[src/rtl/inst_fetch.sv]
// Fetch stage sitting directly upstream of the instruction ROM.
//
// Owns the program counter, drives the ROM address, and registers the
// combinational ROM output into the fetch/decode pipeline register. It applies
// absolute branch redirects and stops on the halt opcode, raising Done.
//
// Ports:
//   Clk        - system clock, all state updates on the rising edge
//   Reset      - synchronous active-high reset, overrides every other input
//   Start      - begin execution at address 0 (honoured in IDLE or HALTED)
//   Stall      - downstream not ready; hold PC and fetch register
//   BranchEn   - redirect the PC to Target (resolves the instruction in fetch)
//   Target     - absolute branch target
//   InstIn     - ROM data, combinational function of ProgCtr
//   ProgCtr    - current PC, drives the ROM address
//   InstOut    - registered instruction to decode
//   InstPC     - address InstOut was fetched from
//   InstValid  - InstOut holds a live instruction
//   Done       - high while halted
//   CycleCount - saturating count of RUN cycles
module inst_fetch #(
  parameter int unsigned A       = 10,
  parameter int unsigned W       = 10,
  parameter logic [3:0]  HALT_OP = 4'b1111
) (
  input  logic         Clk,
  input  logic         Reset,
  input  logic         Start,
  input  logic         Stall,
  input  logic         BranchEn,
  input  logic [A-1:0] Target,
  input  logic [W-1:0] InstIn,
  output logic [A-1:0] ProgCtr,
  output logic [W-1:0] InstOut,
  output logic [A-1:0] InstPC,
  output logic         InstValid,
  output logic         Done,
  output logic [15:0]  CycleCount
);

  typedef enum logic [1:0] {
    StIdle,
    StRun,
    StHalted
  } state_e;

  state_e         state_q, state_d;
  logic [A-1:0]   pc_q, pc_d;
  logic [W-1:0]   inst_q, inst_d;
  logic [A-1:0]   inst_pc_q, inst_pc_d;
  logic           valid_q, valid_d;
  logic [15:0]    cycle_q, cycle_d;
  logic           is_halt;

  assign is_halt = (InstIn[W-1 -: 4] == HALT_OP);

  always_comb begin
    state_d   = state_q;
    pc_d      = pc_q;
    inst_d    = inst_q;
    inst_pc_d = inst_pc_q;
    valid_d   = valid_q;
    cycle_d   = cycle_q;

    unique case (state_q)
      StIdle: begin
        pc_d    = '0;
        valid_d = 1'b0;
        if (Start) begin
          state_d = StRun;
          cycle_d = '0;
        end
      end

      StRun: begin
        if (cycle_q != 16'hFFFF) begin
          cycle_d = cycle_q + 16'd1;
        end
        // A branch resolves an older instruction, so it beats both the stall
        // and any halt currently presented by the ROM.
        if (BranchEn) begin
          pc_d    = Target;
          valid_d = 1'b0;
        end else if (!Stall) begin
          inst_d    = InstIn;
          inst_pc_d = pc_q;
          valid_d   = 1'b1;
          if (is_halt) begin
            state_d = StHalted;
          end else begin
            pc_d = pc_q + A'(1);
          end
        end
      end

      StHalted: begin
        if (Start) begin
          state_d = StRun;
          pc_d    = '0;
          valid_d = 1'b0;
          cycle_d = '0;
        end else if (!Stall) begin
          // Halt instruction is consumed once downstream accepts it.
          valid_d = 1'b0;
        end
      end

      default: begin
        state_d = StIdle;
      end
    endcase
  end

  always_ff @(posedge Clk) begin
    if (Reset) begin
      state_q   <= StIdle;
      pc_q      <= '0;
      inst_q    <= '0;
      inst_pc_q <= '0;
      valid_q   <= 1'b0;
      cycle_q   <= '0;
    end else begin
      state_q   <= state_d;
      pc_q      <= pc_d;
      inst_q    <= inst_d;
      inst_pc_q <= inst_pc_d;
      valid_q   <= valid_d;
      cycle_q   <= cycle_d;
    end
  end

  assign ProgCtr    = pc_q;
  assign InstOut    = inst_q;
  assign InstPC     = inst_pc_q;
  assign InstValid  = valid_q;
  assign Done       = (state_q == StHalted);
  assign CycleCount = cycle_q;

endmodule

[config.mk]
export PLATFORM = ihp-sg13g2
export DESIGN_NAME = inst_fetch
export DESIGN_NICKNAME = d
export VERILOG_FILES = /design/src/rtl/inst_fetch.sv
export SDC_FILE = /design/constraint.sdc
export NUM_CORES = 1
export LEC_CHECK = 0
export ABC_AREA = 1
export ABC_CLOCK_PERIOD_IN_PS = 1600
export BUFFER_PORTS_ARGS = -buffer_cell sg13g2_buf_4
export CORE_AREA = 25 25 127 130
export CTS_BUF_LIST = sg13g2_buf_16
export CTS_CLUSTER_DIAMETER = 80
export DETAILED_ROUTE_END_ITERATION = 16
export DIE_AREA = 0 0 152 155
export PLACE_DENSITY = 0.72
export SETUP_SLACK_MARGIN = 0.15
export SYNTH_ARGS = -nofsm -noshare
export SYNTH_HDL_FRONTEND = slang
export SYNTH_SLANG_ARGS = --single-unit
[constraint.sdc]
create_clock -name Clk -period 1.6 [get_ports Clk]
set_input_delay 0.16 -clock Clk [delete_from_list [all_inputs] [get_ports Clk]]
set_output_delay 0.16 -clock Clk [all_outputs]
set_load 0.01 [all_outputs]
[ihp-sg13g2_excerpts/config.mk]
# From ihp-sg13g2/config.mk (excerpt)
# The design's config.mk overrides what is set with ?=.
export DONT_USE_CELLS += \
sg13g2_lgcp_1 \
sg13g2_sighold \
sg13g2_slgcp_1 \
sg13g2_dfrbp_2
export CORE_MARGIN ?= 17.5
export PLACE_DENSITY ?= 0.65
export MIN_ROUTING_LAYER    ?= Metal2
export MAX_ROUTING_LAYER    ?= Metal5
[ihp-sg13g2_excerpts/tech.lef]
# From ihp-sg13g2/lef/sg13g2_tech.lef (excerpt)
LAYER Metal1
  TYPE ROUTING ;
  DIRECTION HORIZONTAL ;
  PITCH 0.42 ;
  WIDTH 0.16 ;
END Metal1
LAYER Metal2
  TYPE ROUTING ;
  DIRECTION VERTICAL ;
  PITCH 0.48 ;
  WIDTH 0.20 ;
END Metal2
LAYER Metal3
  TYPE ROUTING ;
  DIRECTION HORIZONTAL ;
  PITCH 0.42 ;
  WIDTH 0.20 ;
END Metal3
LAYER Metal4
  TYPE ROUTING ;
  DIRECTION VERTICAL ;
  PITCH 0.48 ;
  WIDTH 0.20 ;
END Metal4
LAYER Metal5
  TYPE ROUTING ;
  DIRECTION HORIZONTAL ;
  PITCH 0.42 ;
  WIDTH 0.20 ;
END Metal5
# From ihp-sg13g2/lef/sg13g2_stdcell.lef (excerpt)
SITE CoreSite
  CLASS CORE ;
  SIZE 0.48 BY 3.78 ;
END CoreSite
[ihp-sg13g2_excerpts/setRC.tcl]
# From ihp-sg13g2/setRC.tcl (excerpt)
# kohm/um and pF/um, for estimates until the routed wires are extracted.
set_layer_rc -layer Metal2 -resistance 2.53519E-03 -capacitance 1.69121E-04
set_layer_rc -layer Metal3 -resistance 1.54329E-03 -capacitance 1.82832E-04
set_layer_rc -layer Metal4 -resistance 6.31424E-04 -capacitance 1.66454E-04
set_layer_rc -layer Metal5 -resistance 6.84051E-04 -capacitance 8.57431E-05
set_wire_rc -signal -resistance 2.07259E-03 -capacitance 1.73072E-04
set_wire_rc -clock -resistance 2.48603E-03 -capacitance 1.44812E-04
[ihp-sg13g2_excerpts/cells.lib]
/* An excerpt, not the whole library; the values are those that the flow read. Cells: for some kinds
   of gate, the type with the most instances after synthesis of the first run. It also covers part
   of the worst setup path after synthesis of the first run. Delay tables are given for some arcs of
   that path. Other cells, attributes and tables are omitted. */
/* ihp-sg13g2/lib/sg13g2_stdcell_typ_1p20V_25C.lib */
library (sg13g2_stdcell_typ_1p20V_25C) {
  delay_model : table_lookup;
  capacitive_load_unit (1,pf);
  leakage_power_unit : "1pW";
  time_unit : "1ns";
  voltage_unit : "1V";
  nom_temperature : 25;
  nom_voltage : 1.2;
  operating_conditions (sg13g2_stdcell_typ_1p20V_25C) {
    process : 1;
    temperature : 25;
    voltage : 1.2;
  }
  lu_table_template (TIMING_DELAY_7x7ds1) {
    variable_1 : input_net_transition;
    variable_2 : total_output_net_capacitance;
  }
  cell (sg13g2_a21oi_1) {
    area : 9.072;
    cell_leakage_power : 114.477;
    pin (Y) {
      direction : "output";
      function : "!((A1*A2)+B1)";
      timing () {
        related_pin : "A1";
        timing_sense : negative_unate;
        timing_type : combinational;
        cell_rise (TIMING_DELAY_7x7ds1) {
          index_1 ("0.0186, 0.0966, 0.174, 0.3294, 0.6408, 1.263, 2.5074");
          index_2 ("0.001, 0.0234, 0.039, 0.0648, 0.108, 0.18, 0.3");
          values ( \
            "0.0469102, 0.178703, 0.268736, 0.417645, 0.666346, 1.08112, 1.77306", \
            "0.0726478, 0.211162, 0.301619, 0.450773, 0.700058, 1.11469, 1.80719", \
            "0.0867366, 0.238452, 0.33006, 0.479457, 0.728737, 1.14493, 1.8359", \
            "0.104241, 0.286579, 0.384197, 0.536899, 0.787412, 1.20277, 1.8944", \
            "0.123357, 0.362764, 0.476565, 0.644055, 0.90416, 1.32262, 2.015", \
            "0.142695, 0.469674, 0.613915, 0.814119, 1.10644, 1.5496, 2.25152", \
            "0.167298, 0.610371, 0.806202, 1.06678, 1.42268, 1.93598, 2.69387" \
          );
        }
      }
    }
    pin (A1) {
      direction : "input";
      capacitance : 0.00301392;
    }
    pin (A2) {
      direction : "input";
      capacitance : 0.00304949;
    }
    pin (B1) {
      direction : "input";
      capacitance : 0.00287829;
    }
  }
  cell (sg13g2_dfrbpq_1) {
    area : 48.9888;
    cell_leakage_power : 510.516;
    pin (Q) {
      direction : "output";
      function : "IQ";
    }
    pin (CLK) {
      direction : "input";
      capacitance : 0.00276968;
    }
    pin (D) {
      direction : "input";
      capacitance : 0.00141962;
    }
    pin (RESET_B) {
      direction : "input";
      capacitance : 0.00508666;
    }
    ff (IQ,IQN) {
      clear : "RESET_B'";
      clocked_on : "CLK";
      next_state : "D";
    }
  }
  cell (sg13g2_inv_1) {
    area : 5.4432;
    cell_leakage_power : 63.0032;
    pin (Y) {
      direction : "output";
      function : "!(A)";
    }
    pin (A) {
      direction : "input";
      capacitance : 0.00286745;
    }
  }
  cell (sg13g2_nand3_1) {
    area : 9.072;
    cell_leakage_power : 87.1848;
    pin (Y) {
      direction : "output";
      function : "!(A*B*C)";
    }
    pin (A) {
      direction : "input";
      capacitance : 0.00287977;
    }
    pin (B) {
      direction : "input";
      capacitance : 0.00300949;
    }
    pin (C) {
      direction : "input";
      capacitance : 0.00297917;
    }
  }
  cell (sg13g2_nor3_2) {
    area : 16.3296;
    pin (Y) {
      direction : "output";
      function : "!(A+B+C)";
      timing () {
        related_pin : "C";
        timing_sense : negative_unate;
        timing_type : combinational;
        cell_rise (TIMING_DELAY_7x7ds1) {
          index_1 ("0.0186, 0.0966, 0.174, 0.3294, 0.6408, 1.263, 2.5074");
          index_2 ("0.001, 0.0468, 0.078, 0.1296, 0.216, 0.36, 0.6");
          values ( \
            "0.0462979, 0.253526, 0.390759, 0.617562, 0.997037, 1.62928, 2.68308", \
            "0.0695274, 0.282839, 0.420789, 0.648393, 1.02916, 1.66096, 2.71514", \
            "0.0837911, 0.313448, 0.451341, 0.678827, 1.05892, 1.69223, 2.74592", \
            "0.103388, 0.372808, 0.514885, 0.74282, 1.1224, 1.75539, 2.80949", \
            "0.131708, 0.469908, 0.631673, 0.872589, 1.25616, 1.88833, 2.94145", \
            "0.171893, 0.606864, 0.806901, 1.08925, 1.50625, 2.1514, 3.20189", \
            "0.229713, 0.794729, 1.05377, 1.40776, 1.91268, 2.63493, 3.73142" \
          );
        }
      }
    }
    pin (A) {
      direction : "input";
      capacitance : 0.00575969;
    }
    pin (B) {
      direction : "input";
      capacitance : 0.0057518;
    }
    pin (C) {
      direction : "input";
      capacitance : 0.00557185;
    }
  }
  cell (sg13g2_o21ai_1) {
    area : 9.072;
    cell_leakage_power : 126.64;
    pin (Y) {
      direction : "output";
      function : "!((A1+A2)*B1)";
    }
    pin (A1) {
      direction : "input";
      capacitance : 0.00337155;
    }
    pin (A2) {
      direction : "input";
      capacitance : 0.0033406;
    }
    pin (B1) {
      direction : "input";
      capacitance : 0.00320963;
    }
  }
}
== After elaboration in Yosys (flattened, before gate mapping) ==
Cells that the tools add are included.
Storage, ports and cells
  bits in registers: 49
  word-level logic and storage cells: 50
Operators by class
  $add $sub $neg: 2
  equal/unequal tests: 13
  mux-type cells: 18
  bitwise gates (word level): 2
  reduce and logical (&&, ||, !) cells: 9
Operator list (count)
  $mux W10: 4
  $mux W16: 2
  $pmux W16 S2: 1
  $pmux W10 S3: 1
  $add A16 B1 Y16 const B: 1
  $ne A16 B16 Y1 const B: 1
  $add A10 B1 Y10 const B: 1
  $ne A2 B2 Y1 const B: 5
  $ne A3 B3 Y1 const B: 3
  $reduce_and A3 Y1: 3
  $mux W2: 4
  $reduce_and A4 Y1: 2
  $eq A4 B4 Y1 const B: 1
  $mux W1: 4
  $pmux W2 S2: 1
  $pmux W1 S3: 1
  $reduce_bool A3 Y1: 1
  $eq A2 B1 Y1 const B: 1
  $eq A2 B2 Y1 const B: 1
  $logic_not A2 Y1: 1
  $ne A2 B1 Y1 const B: 1
  $not A1 Y1: 2
  $reduce_bool A2 Y1: 1
  $reduce_or A2 Y1: 1

== Depth between registers and ports, before layout ==
Gate-level depths: netlist of the first run.
  word-level depth: 5
  gate-level depth with buffers: 14
  mapped depth without buffers: 14

== Worst setup path before layout of the first run ==
OpenSTA, ideal clock, no wires.
  path type: register -> register
  start: reg cycle_q[1], in the netlist CycleCount[1]
  end: reg cycle_q[9], in the netlist CycleCount[9]
  library setup time: 126 ps
  data arrival time: 1441 ps
  data required time: 1474 ps
  slack: 33 ps
  cell stages (with the launch flop): 12
  path buffers: 1
  clock period less this slack: 1567 ps
  cell sequence: dfrbpq_1 -> nand2_2 -> nor3_2 -> nand4_1 -> nor3_2 -> nand4_1 -> nor3_2 -> nand3_1 -> nand2_2 -> buf_8 -> nand3_1 -> a21oi_1
Between the ends
  word-level cells in the longest chain between the ends: 3
Ends and longest elaborated chain
  start, declared: line 52  | logic [15:0] cycle_q, cycle_d;
  start signal, assigned: line 128  | cycle_q <= cycle_d;
  $add A16 B1 Y16 / $ne A16 B16 Y1 (equally long branches): line 77, 76
  $mux W16 / $ne A2 B2 Y1 (equally long branches)
  $pmux W16 S2 / $reduce_and A3 Y1 (equally long branches)
Several ways; a longest one is shown, not always the timed one. The select of a mux whose other input is x is not followed.
A chain may end at the register's enable or synchronous reset.

== Worst setup path in the final report of the first run ==
  start: reg cycle_q[0], in the netlist CycleCount[0]
  end: reg cycle_q[14], in the netlist CycleCount[14]
Same word-level chain as after synthesis.

== Use of the excerpt's cells after synthesis of the first run ==
Instances and area
  a21oi_1: count 55, area 499.0 um2
  inv_1: count 54, area 293.9 um2
  dfrbpq_1: count 49, area 2400.5 um2
  nand3_1: count 31, area 281.2 um2
  o21ai_1: count 31, area 281.2 um2
  nor3_2: count 3, area 49.0 um2
  types not in the excerpt (17): count 85, area 750.9 um2
  total: count 308, area 4555.7 um2

== Slew, load and delay along the worst setup path after synthesis of the first run ==
OpenSTA, ideal clock, no wires.
Launch
  path type: register -> register
  clock arrival at the launching flip-flop: 0.0000 ns
Arcs
  dfrbpq_1: arc CLK to Q, transitions rise to rise, input slew 0.0000 ns, load capacitance 0.0213 pF, cell delay 0.2065 ns
  nand2_2: arc B to Y, transitions rise to fall, input slew 0.0952 ns, load capacitance 0.0140 pF, cell delay 0.0888 ns
  nor3_2: arc C to Y, transitions fall to rise, input slew 0.0654 ns, load capacitance 0.0058 pF, cell delay 0.0824 ns
  nand4_1: arc A to Y, transitions rise to fall, input slew 0.0797 ns, load capacitance 0.0142 pF, cell delay 0.1864 ns
  nor3_2: arc C to Y, transitions fall to rise, input slew 0.1922 ns, load capacitance 0.0117 pF, cell delay 0.1406 ns
  nand4_1: arc A to Y, transitions rise to fall, input slew 0.1315 ns, load capacitance 0.0142 pF, cell delay 0.2052 ns
  nor3_2: arc C to Y, transitions fall to rise, input slew 0.1980 ns, load capacitance 0.0088 pF, cell delay 0.1268 ns
  nand3_1: arc A to Y, transitions rise to fall, input slew 0.1159 ns, load capacitance 0.0055 pF, cell delay 0.1041 ns
  nand2_2: arc A to Y, transitions fall to rise, input slew 0.0848 ns, load capacitance 0.0262 pF, cell delay 0.0839 ns
  buf_8: arc A to X, transitions rise to rise, input slew 0.0726 ns, load capacitance 0.0292 pF, cell delay 0.0932 ns
  nand3_1: arc A to Y, transitions rise to fall, input slew 0.0304 ns, load capacitance 0.0030 pF, cell delay 0.0604 ns
  a21oi_1: arc A1 to Y, transitions fall to rise, input slew 0.0602 ns, load capacitance 0.0014 pF, cell delay 0.0631 ns
End of the path
  data arrival time: 1.4413 ns
  data required time: 1.4739 ns
  slack: 0.0326 ns

==> results by group, run 1 <==
Power and ir drop
  – P_int: between 2 and 3 mW
  – Clk pwr share: 0.382
  – Power Total: 3.15 mW
  – Combinational share of power: 0.071
  – Flop pwr share: 0.548
  – Maximum VDD drop: 0.00823 V
  – Switching share of power: 0.162
  – Leak Pwr: about 280 nW
  – Psw: between 0.5 and 0.6 mW
  – PD cells: about 480 nW/µm²

Detailed routing
  – Iteration-0 DRC count of the detailed router: 113
  – Final ANT Viol Nets: 0
  – WL final: ~10 mm
  – DRC Markers: 0
  – Routed WL per cell: approximately 22 µm
  – Routed vias: 2429
  – Pre-antenna DRT Iters: 4
  – Vias per cell: around 5.2

Critical path
  – Kind of critical path: reg -> reg
  – Critical R2R Launch: CycleCount[0]
  – Critical path arrival: ~1.5 ns
  – Worst Setup Start Kind: flip-flop
  – CP required: around 1.6 ns
  – R2R Path End: CycleCount[14]
  – CP endpoint kind: flip-flop
  – Reg-to-reg slack, setup: between 0.1 and 0.15 ns
  – CP max FO: 4
  – Reg2reg path depth: 11

Placement
  – Worst slack at placement: around 0.043 ns
  – Post-DP HPWL: around 8.2 mm
  – IO buf count: 72
  – Routability Congestion: about 0.51

Logic synthesis
  – Synth Flop Type: dfrbpq_1
  – Synth warn: 1
  – Mean Syn Cell Area: between 10 and 15 µm²
  – Seq cells post-synth: 49
  – Post-Syn Instances: 308
  – Seq/Total Area, Yosys: 0.527
  – Post-Syn Area: around 4600 µm²
  – Post-synth cell types: 23

Timing
  – Final Critical Period: about 1.5 ns
  – Post-route setup slack: between 0.1 and 0.15 ns
  – RSZ-0062 raised after global routing: true
  – Slew HR: 0.915
  – Final Cycle Share: 0.923
  – Fmax: between 0.6 and 0.7 GHz
  – Final Slew Violations: 0
  – Clock Skew: between 0.002 and 0.0025 ns
  – Final setup vio count: 0
  – Max-fanout violation count: 0
  – Final Hold Fails: 0
  – Tightest Pin Transition: around 0.21 ns

Clock tree
  – CTS buffer count: 9
  – CTS H-Tree Depth: 3
  – TritonCTS clock tree: built
  – Sink Count: just under 50
  – Clk slew on worst S/H paths: about 0.020 ns
  – Root Driver: buf_16
  – CTS max path bufs: 2
  – Worst-skew pair later-pin latency: approximately 0.16 ns

Floorplan
  – Initial Utilization: 0.441
  – Die width: roughly 150 µm
  – I/O pin cnt: 73
  – Die Area: approximately 24000 µm²
  – N_taps: 0
  – FP Rows: 27
  – Chip height: about 160 µm
  – Core area: between 10000 and 15000 µm²

Global route
  – Initial antenna violation count: 0
  – Global-route wire length before repair: between 15 and 20 mm
  – Largest net degree at the start of global routing: 9
  – Via count of the first global-routing pass: approximately 2400
  – GRT Total Usage: 0.0595
  – Grt ovf: 0

Final layout
  – Multi-input logic area: roughly 1700 µm²
  – Commonest non-fill, non-tap cell in the layout: buf_4
  – Most frequent cells in the layout: buf_4, inv_1, a21oi_1
  – Layout cell share with drive strength beyond 1: 0.215
  – Final nets: between 400 and 500
  – Register area: 2410 µm²
  – # diodes: 0
  – Layout area overhead: 44.9%
  – # fillers: 560

Run
  – Count of max-cap constraint violations: 0

Hold path
  – Hold path endpoint: InstValid
  – Hold Startpoint: Reset
  – Hold depth: 2
  – Hold WC Path Type: in -> reg

Status
  – Outcome: completed
[stage by stage]
step                      setup TNS (ns)  hold WS [ns]   util  instance area, µm²  std cells
final                                  0         0.161  0.639                6600        469
after global routing             -0.0249         0.153  0.639                6600        469
after CTS                              0         0.152  0.635                6560        466
after detailed placement               0         0.281  0.585                6050        442
after global placement                 0         0.278  0.585                6050        442
after floorplan                        0         0.291      -                4910        356
[Yosys cell counts, types with 2 or more instances]
| cell | number | area, µm² |
|---|---|---|
| a21oi_1 | 55 | 499 |
| nand2_1 | 23 | 167 |
| dfrbpq_1 | 49 | 2400 |
| nor3_1 | 2 | 18.1 |
| nor3_2 | 3 | 49.0 |
| inv_1 | 54 | 294 |
| a221oi_1 | 4 | 58.1 |
| buf_1 | 12 | 87.1 |
| nand2_2 | 3 | 32.7 |
| o21ai_1 | 31 | 281 |
| nor2_1 | 15 | 109 |
| nand4_1 | 2 | 21.8 |
| a22oi_1 | 6 | 65.1 |
| nand3_1 | 31 | 281 |
| nand2b_1 | 10 | 90.7 |
[per-layer routing]
| layer | track usage | wire length (µm) |
|---|---|---|
| Metal5 | 0 | 0 |
| Metal4 | 0.000388 | 197 |
| Metal3 | 0.0888 | 4350 |
| Metal2 | 0.157 | 5670 |
[critical path, cell delays in order (launching register included)]
cell and delay (ns):
dfrbpq_2 0.19, nand2_2 0.06, nor3_2 0.12, nand4_1 0.16, nor3_2 0.11, nand4_1 0.15, nor3_2 0.11, nand3_1 0.11
nand2_2 0.07, buf_2 0.10, nand3_1 0.07, a21oi_1 0.10
[layout make-up]
type / count / area share
multi-input combinational: 190 / 0.264
clock inverter: 7 / 0.00577
tie: 49 / 0.0539
timing repair buffer: 111 / 0.204
sequential: 49 / 0.365
inverter: 54 / 0.0451
clock buffer: 9 / 0.0618
[timing repair]
item | in CTS | in global routing
pin swaps | 5 | 2
hold buffers | 0 | 0
endpoints found under the setup margin | 14 | 19
resized for setup | 2 | 5
setup buffers | 8 | 3
[power by group through the flow]
| stage | Combinational [mW] | Sequential, mW | Clock [mW] |
|---|---|---|---|
| 2_1_floorplan | 0.0952 | 1.75 | 0 |
| 3_3_place_gp | 0.211 | 1.74 | 0 |
| 3_5_place_dp | 0.215 | 1.74 | 0 |
| 4_1_cts | 0.221 | 1.73 | 1.23 |
| 5_1_grt | 0.247 | 1.73 | 1.27 |
| 6_report | 0.222 | 1.73 | 1.20 |
[logic make-up (layout without fill, tap and decap cells)]
kind of cell	Yosys count	in the layout	synth area share
simple gates	92	92	0.175
flops	49	49	0.527
compound gates	97	97	0.201
buf+inv	68	181	0.0920
other cells	1	49	0.00159
xor+xnor	1	1	0.00319
[registers in the layout, indices dropped and copies added (netlist names)]
register,count
CycleCount,16
ProgCtr,10
state_q,2
InstPC,10
InstValid,1
InstOut,10
[how the worst max path moves through the flow]
| stage | start | end | slack, ns | cells after the start |
|---|---|---|---|---|
| final | CycleCount[0] | CycleCount[14] | 0.12 | 11 |
| after global routing | CycleCount[0] | CycleCount[12] | -0.02 | 11 |
| after CTS | CycleCount[0] | CycleCount[14] | 0.09 | 11 |
| after detailed placement | CycleCount[1] | CycleCount[14] | 0.04 | 11 |
| after global placement | CycleCount[1] | CycleCount[13] | 0.14 | 11 |
| after floorplan | CycleCount[1] | CycleCount[9] | 0.06 | 11 |
Power figures use the tool's default switching activity.
==> inputs of run 2 (changes only) <==
--- a/config.mk
+++ b/config.mk
@@ -13,6 +13,7 @@
 export CTS_CLUSTER_DIAMETER = 80
 export DETAILED_ROUTE_END_ITERATION = 16
 export DIE_AREA = 0 0 152 155
+export MAX_ROUTING_LAYER = Metal4
 export PLACE_DENSITY = 0.72
 export SETUP_SLACK_MARGIN = 0.15
 export SYNTH_ARGS = -nofsm -noshare
==> run 2 against run 1 <==
Cell count is 0.64% higher. Die area unchanged. Design area rose by 0.93%. Sequential share of layout area shrank 0.34 points. Via count grew 0.58%.
==> results by group, run 2 (synthesis results as in run 1) <==
Final layout
  – Final design instance area without fill: 6660 µm² (was 6600 µm²)
  – Final Non-Filler Cells: 472 (was 469)
  – Most frequent cells in the layout: buf_4, inv_1, a21oi_1 (unchanged)
  – Largest register FFs: 16 (unchanged)
  – Commonest non-fill, non-tap cell in the layout: buf_4 (unchanged)
  – Layout cell share with drive strength beyond 1: 0.218 (was 0.215)
  – Layout area overhead: 46.2% (was 44.9%)
  – Final nets: 492 (was 489)
  – # diodes: 0 (unchanged)

Critical path
  – Critical R2R Launch: CycleCount[2] (was CycleCount[0])
  – CP max FO: 4 (unchanged)
  – CP startpoint: CycleCount[2] (was CycleCount[0])
  – Reg-to-reg slack, setup: 0.13 ns (was 0.12 ns)
  – Worst Setup Start Kind: flip-flop (unchanged)
  – CP required: 1.63 ns (was 1.62 ns)
  – Crit path to: CycleCount[8] (was CycleCount[14])
  – CP endpoint kind: flip-flop (unchanged)
  – Critical path arrival: 1.50 ns (about the same)
  – Reg2reg path depth: 11 (unchanged)
  – R2R Path End: CycleCount[8] (was CycleCount[14])
  – Kind of critical path: reg -> reg (unchanged)

Floorplan
  – Core area: 10300 µm² (unchanged)
  – FP Rows: 27 (unchanged)
  – I/O pin cnt: 73 (unchanged)
  – Die Area: 23600 µm² (unchanged)
  – N_taps: 0 (unchanged)
  – Chip height: 155 µm (unchanged)
  – Die width: 152 µm (unchanged)
  – Initial Utilization: 0.441 (unchanged)

Detailed routing
  – WL final: 10.3 mm (was 10.2 mm)
  – Final ANT Viol Nets: 0 (unchanged)
  – Vias per cell: 5.18 (about the same)
  – Routed vias: 2443 (was 2429)
  – Routed WL per cell: 21.8 µm (about the same)
  – DRC Markers: 0 (unchanged)
  – Iteration-0 DRC count of the detailed router: 124 (was 113)
  – Pre-antenna DRT Iters: 4 (unchanged)

Clock tree
  – Worst-skew pair later-pin latency: 0.16 ns (about the same)
  – Root Driver: buf_16 (unchanged)
  – CTS buffer count: 9 (unchanged)
  – Clk slew on worst S/H paths: 0.02 ns (about the same)
  – Sink Count: 49 (unchanged)
  – TritonCTS clock tree: built (unchanged)
  – CTS H-Tree Depth: 3 (unchanged)
  – CTS max path bufs: 2 (unchanged)

Global route
  – Via count of the first global-routing pass: 2456 (was 2443)
  – Grt ovf: 0 (unchanged)
  – Initial antenna violation count: 0 (unchanged)
  – Global-route wire length before repair: 15.8 mm (about the same)
  – GRT Total Usage: 0.0824 (was 0.0595)
  – Largest net degree at the start of global routing: 9 (unchanged)

Power and ir drop
  – Psw: 0.508 mW (was 0.510 mW)
  – Power Total: 3.16 mW (was 3.15 mW)
  – Flop pwr share: 0.547 (was 0.548)
  – PD cells: 474 nW/µm² (was 478 nW/µm²)
  – P_int: 2.65 mW (was 2.64 mW)
  – Switching share of power: 0.161 (was 0.162)
  – Combinational share of power: 0.072 (was 0.071)
  – Leak Pwr: 273 nW (was 275 nW)
  – Maximum VDD drop: 0.00823 V (about the same)
  – Clk pwr share: 0.380 (was 0.382)

Placement
  – Post-DP HPWL: 8.16 mm (unchanged)
  – IO buf count: 72 (unchanged)
  – Cells after DPL: 442 (unchanged)
  – Area post-placement: 6050 µm² (unchanged)
  – Routability Congestion: 0.624 (was 0.506)

Status
  – Outcome: completed (unchanged)

Timing
  – Max-fanout violation count: 0 (unchanged)
  – Final Hold Fails: 0 (unchanged)
  – RSZ-0062 raised after global routing: true (unchanged)
  – Final Critical Period: 1.47 ns (was 1.48 ns)
  – Slew HR: 0.918 (was 0.915)
  – Final Slew Violations: 0 (unchanged)
  – Clock Skew: 0.00179 ns (was 0.00203 ns)
  – Tightest Pin Transition: 0.205 ns (was 0.213 ns)
  – Final setup vio count: 0 (unchanged)
  – Fmax: 0.679 GHz (was 0.677 GHz)
  – Final Cycle Share: 0.920 (was 0.923)

Hold path
  – Hold Startpoint: Reset (unchanged)
  – Hold WC Path Type: in -> reg (unchanged)

Run
  – Count of max-cap constraint violations: 0 (unchanged)
-- run 2: worst min path at each step --
stage          slack (ns)  depth (start not counted)         end
2_1_floorplan        0.29                          2  InstOut[9]
3_3_place_gp         0.28                          2  InstOut[0]
3_5_place_dp         0.28                          2   InstPC[3]
4_1_cts              0.15                          2   InstValid
5_1_grt              0.16                          2   InstValid
6_report             0.16                          2   InstValid
-- run 2: repair_timing --
action,4_1_cts,5_1_grt
resized for setup,2,10
setup buffers,8,6
setup endpoints to repair,14,19
hold buffers,0,0
pin swaps,5,6
-- run 2: power by group through the flow --
stage	Sequential (mW)	Clock, mW	Combinational, mW
3_3_place_gp	1.74	0	0.211
3_5_place_dp	1.74	0	0.215
5_1_grt	1.73	1.27	0.253
6_report	1.73	1.20	0.228
2_1_floorplan	1.75	0	0.0952
4_1_cts	1.73	1.23	0.221
-- run 2: final cells by class --
type / instances / area, µm²
timing repair buffer: 114 / 1400
tie: 49 / 356
inverter: 54 / 301
clock buffer: 9 / 408
fill: 553 / 3670
clock inverter: 7 / 38.1
multi-input combinational: 190 / 1750
sequential: 49 / 2410
-- run 2: worst max-delay path: stages (launching register included) --
cell and delay [ns]:
dfrbpq_2 0.20, inv_4 0.03, nor3_2 0.11, nand4_1 0.16, nor3_2 0.11, nand4_1 0.15, nor3_2 0.12, nand3_1 0.12
nand2_2 0.09, buf_1 0.08, nand3_1 0.09, a21oi_2 0.09
-- run 2: stage by stage --
step	utilization	hold slack (ns)	setup TNS [ns]	setup slack [ns]
after floorplan	-	0.291	0	0.0644
after global placement	0.585	0.278	0	0.141
after detailed placement	0.585	0.281	0	0.0435
after CTS	0.635	0.152	0	0.0922
after global routing	0.645	0.156	-0.0249	-0.0208
final	0.645	0.162	0	0.128
-- run 2: routing by layer --
layer	part of all wire	wire length, µm	vias up	global-route usage
Metal1	-	-	1344	-
Metal2	0.55	5690	1058	0.156
Metal3	0.42	4360	41	0.0887
Metal4	0.025	259	0	0.000388
Metal5	0	0	-	-
==> inputs of run 3 (changes only) <==
--- a/config.mk
+++ b/config.mk
@@ -8,13 +8,16 @@
 export ABC_AREA = 1
 export ABC_CLOCK_PERIOD_IN_PS = 1600
 export BUFFER_PORTS_ARGS = -buffer_cell sg13g2_buf_4
-export CORE_AREA = 25 25 127 130
+export CELL_PAD_IN_SITES_DETAIL_PLACEMENT = 1
+export CELL_PAD_IN_SITES_GLOBAL_PLACEMENT = 1
+export CORE_AREA = 25 25 137 140
 export CTS_BUF_LIST = sg13g2_buf_16
 export CTS_CLUSTER_DIAMETER = 80
 export DETAILED_ROUTE_END_ITERATION = 16
-export DIE_AREA = 0 0 152 155
+export DIE_AREA = 0 0 162 165
 export MAX_ROUTING_LAYER = Metal4
-export PLACE_DENSITY = 0.72
+export PLACE_DENSITY_LB_ADDON = 0.1
+export RECOVER_POWER = 100
 export SETUP_SLACK_MARGIN = 0.15
 export SYNTH_ARGS = -nofsm -noshare
 export SYNTH_HDL_FRONTEND = slang
==> run 3 against run 2 <==
The flow now finishes with violations (setup timing). Sequential share of layout area up 0.079 points. Worst hold slack worse by 0.013 ns. Combinational power down 5%. Flip-flop and latch count unchanged. Sequential power about the same. Critical path type is now reg -> out.
==> results by group, run 3 (synthesis results as in run 1) <==
Status
  – Failing checks: setup timing
  – Outcome: complete, but fails checks (was completed)

Timing
  – Slew HR: 0.904 (was 0.918)
  – Fmax: 0.608 GHz (was 0.679 GHz)
  – Clock Skew: 0.00212 ns (was 0.00179 ns)
  – Final setup vio count: 1 (was 0)
  – Setup tns final: -0.0458 ns (was 0 ns)
  – Final Slew Violations: 0 (unchanged)
  – Worst hold slack: 0.149 ns (was 0.162 ns)
  – Tightest Pin Transition: 0.240 ns (was 0.205 ns)
  – Post-route setup slack: -0.0458 ns (was 0.128 ns)
  – Max-fanout violation count: 0 (unchanged)
  – Final Hold Fails: 0 (unchanged)
  – RSZ-0062 raised after global routing: true (unchanged)
  – Final Cycle Share: 1.03 (was 0.920)
  – Final Critical Period: 1.65 ns (was 1.47 ns)

Detailed routing
  – Routed WL per cell: 23.5 µm (was 21.8 µm)
  – Metal4 wire length: 147 µm (was 259 µm)
  – Pre-antenna DRT Iters: 4 (unchanged)
  – Metal3 wire len: 4.61 mm (was 4.36 mm)
  – Routed vias: 2523 (was 2443)
  – Iteration-0 DRC count of the detailed router: 144 (was 124)
  – Final ANT Viol Nets: 0 (unchanged)
  – WL Metal2: 6.79 mm (was 5.69 mm)
  – DRC Markers: 0 (unchanged)
  – Vias per cell: 5.13 (was 5.18)
  – WL final: 11.5 mm (was 10.3 mm)

Power and ir drop
  – PD cells: 476 nW/µm² (was 474 nW/µm²)
  – Leak Pwr: 362 nW (was 273 nW)
  – Maximum VDD drop: 0.00704 V (was 0.00823 V)
  – Power Total: 3.17 mW (was 3.16 mW)

Hold path
  – Hold WC Path Type: in -> reg (unchanged)

Floorplan
  – N_taps: 0 (unchanged)
  – Die Area: 26700 µm² (was 23600 µm²)
  – Chip height: 165 µm (was 155 µm)
  – FP Rows: 30 (was 27)
  – Die width: 162 µm (was 152 µm)
  – I/O pin cnt: 73 (unchanged)
  – Initial Utilization: 0.361 (was 0.441)
  – Core area: 12600 µm² (was 10300 µm²)

Final layout
  – Layout area overhead: 45.9% (was 46.2%)
  – Largest register FFs: 16 (unchanged)
  – Layout cell share with drive strength beyond 1: 0.159 (was 0.218)
  – # fillers: 902 (was 553)
  – Most frequent cells in the layout: buf_1, inv_1, a21oi_1 (was buf_4, inv_1, a21oi_1)
  – Commonest non-fill, non-tap cell in the layout: buf_1 (was buf_4)
  – Final design instance area without fill: 6650 µm² (was 6660 µm²)
  – Post-layout util: 0.526 (was 0.645)
  – Final nets: 512 (was 492)
  – # diodes: 0 (unchanged)
  – Final Non-Filler Cells: 492 (was 472)

Critical path
  – CP endpoint kind: output pin (was flip-flop)
  – CP required: 1.44 ns (was 1.63 ns)
  – Worst Setup Start Kind: flip-flop (unchanged)
  – CP max FO: 2 (was 4)
  – Critical path arrival: 1.49 ns (was 1.50 ns)
  – Reg-to-reg slack, setup: 0.02 ns (was 0.13 ns)
  – Kind of critical path: reg -> out (was reg -> reg)

Global route
  – Initial antenna violation count: 0 (unchanged)
  – GRT Total Usage: 0.0812 (was 0.0824)
  – Global-route wire length before repair: 17.5 mm (was 15.8 mm)
  – Largest net degree at the start of global routing: 9 (unchanged)
  – Via count of the first global-routing pass: 2581 (was 2456)
  – Grt ovf: 0 (unchanged)

Clock tree
  – TritonCTS clock tree: built (unchanged)
  – CTS max path bufs: 2 (unchanged)
  – Clk slew on worst S/H paths: 0.02 ns (about the same)
  – Worst-skew pair later-pin latency: 0.16 ns (about the same)
  – CTS Hold Bufs: 0 (unchanged)
  – Root Driver: buf_16 (unchanged)
  – CTS buffer count: 9 (unchanged)
  – Sink Count: 49 (unchanged)
  – CTS H-Tree Depth: 3 (unchanged)

Placement
  – IO buf count: 72 (unchanged)
  – Routability Congestion: 0.637 (was 0.624)
  – Worst slack at placement: 0.0416 ns (was 0.0435 ns)
  – Cells after DPL: 444 (was 442)
  – Post-DP HPWL: 8.75 mm (was 8.16 mm)
  – Area post-placement: 6070 µm² (was 6050 µm²)

Run
  – Count of max-cap constraint violations: 0 (unchanged)
## run 3: changes by cell type in the layout (fill, tap and decap cells not counted), sizes merged
cell,change
buf,+8
dlygate4sd2,+12
## run 3: timing repair
| item | CTS | global route |
|---|---|---|
| resized for setup | 8 | 15 |
| setup buffers | 12 | 20 |
| setup endpoints to repair | 16 | 18 |
| pin swaps | 0 | 4 |
## run 3: power breakdown
| group | internal (mW) | switching, mW | total [mW] |
|---|---|---|---|
| registers | 1.71 | 0.0160 | 1.73 |
| clock network | 0.831 | 0.392 | 1.22 |
| logic | 0.0932 | 0.123 | 0.216 |
| total | 2.63 | 0.531 | 3.17 |
## run 3: per-layer routing
layer   share of wire  up-vias  GRT usage
Metal4          0.013        0          0
Metal3           0.40       32     0.0822
Metal1              -     1384          -
Metal5              0        -          -
Metal2           0.59     1107      0.161
## run 3: worst max-delay path: stages, from the launching register on
cell,delay (ns)
dfrbpq_2,0.20
buf_1,0.08
buf_1,0.07
buf_1,0.07
buf_1,0.08
buf_1,0.07
buf_1,0.07
buf_1,0.07
buf_1,0.06
buf_1,0.06
buf_1,0.07
buf_1,0.07
buf_1,0.07
buf_1,0.07
buf_1,0.07
buf_2,0.08
buf_8,0.07
## run 3: final cells by class
type / count / area (µm²) / share of cell area
inverters: 54 / 308 / 0.0464
tie cells: 49 / 356 / 0.0535
clock buffers: 9 / 408 / 0.0614
flip-flops and latches: 49 / 2410 / 0.362
clock inverters: 7 / 38.1 / 0.00573
repair buffers: 134 / 1370 / 0.206
multi-input cells: 190 / 1760 / 0.265
## run 3: path summary, 6_finish.rpt
check        cells past startpoint          start              to
max                             16  CycleCount[2]   CycleCount[2]
min                              2          Reset      ProgCtr[6]
max reg2reg                     11  CycleCount[1]  CycleCount[12]
min reg2reg                      2      InstPC[7]       InstPC[7]
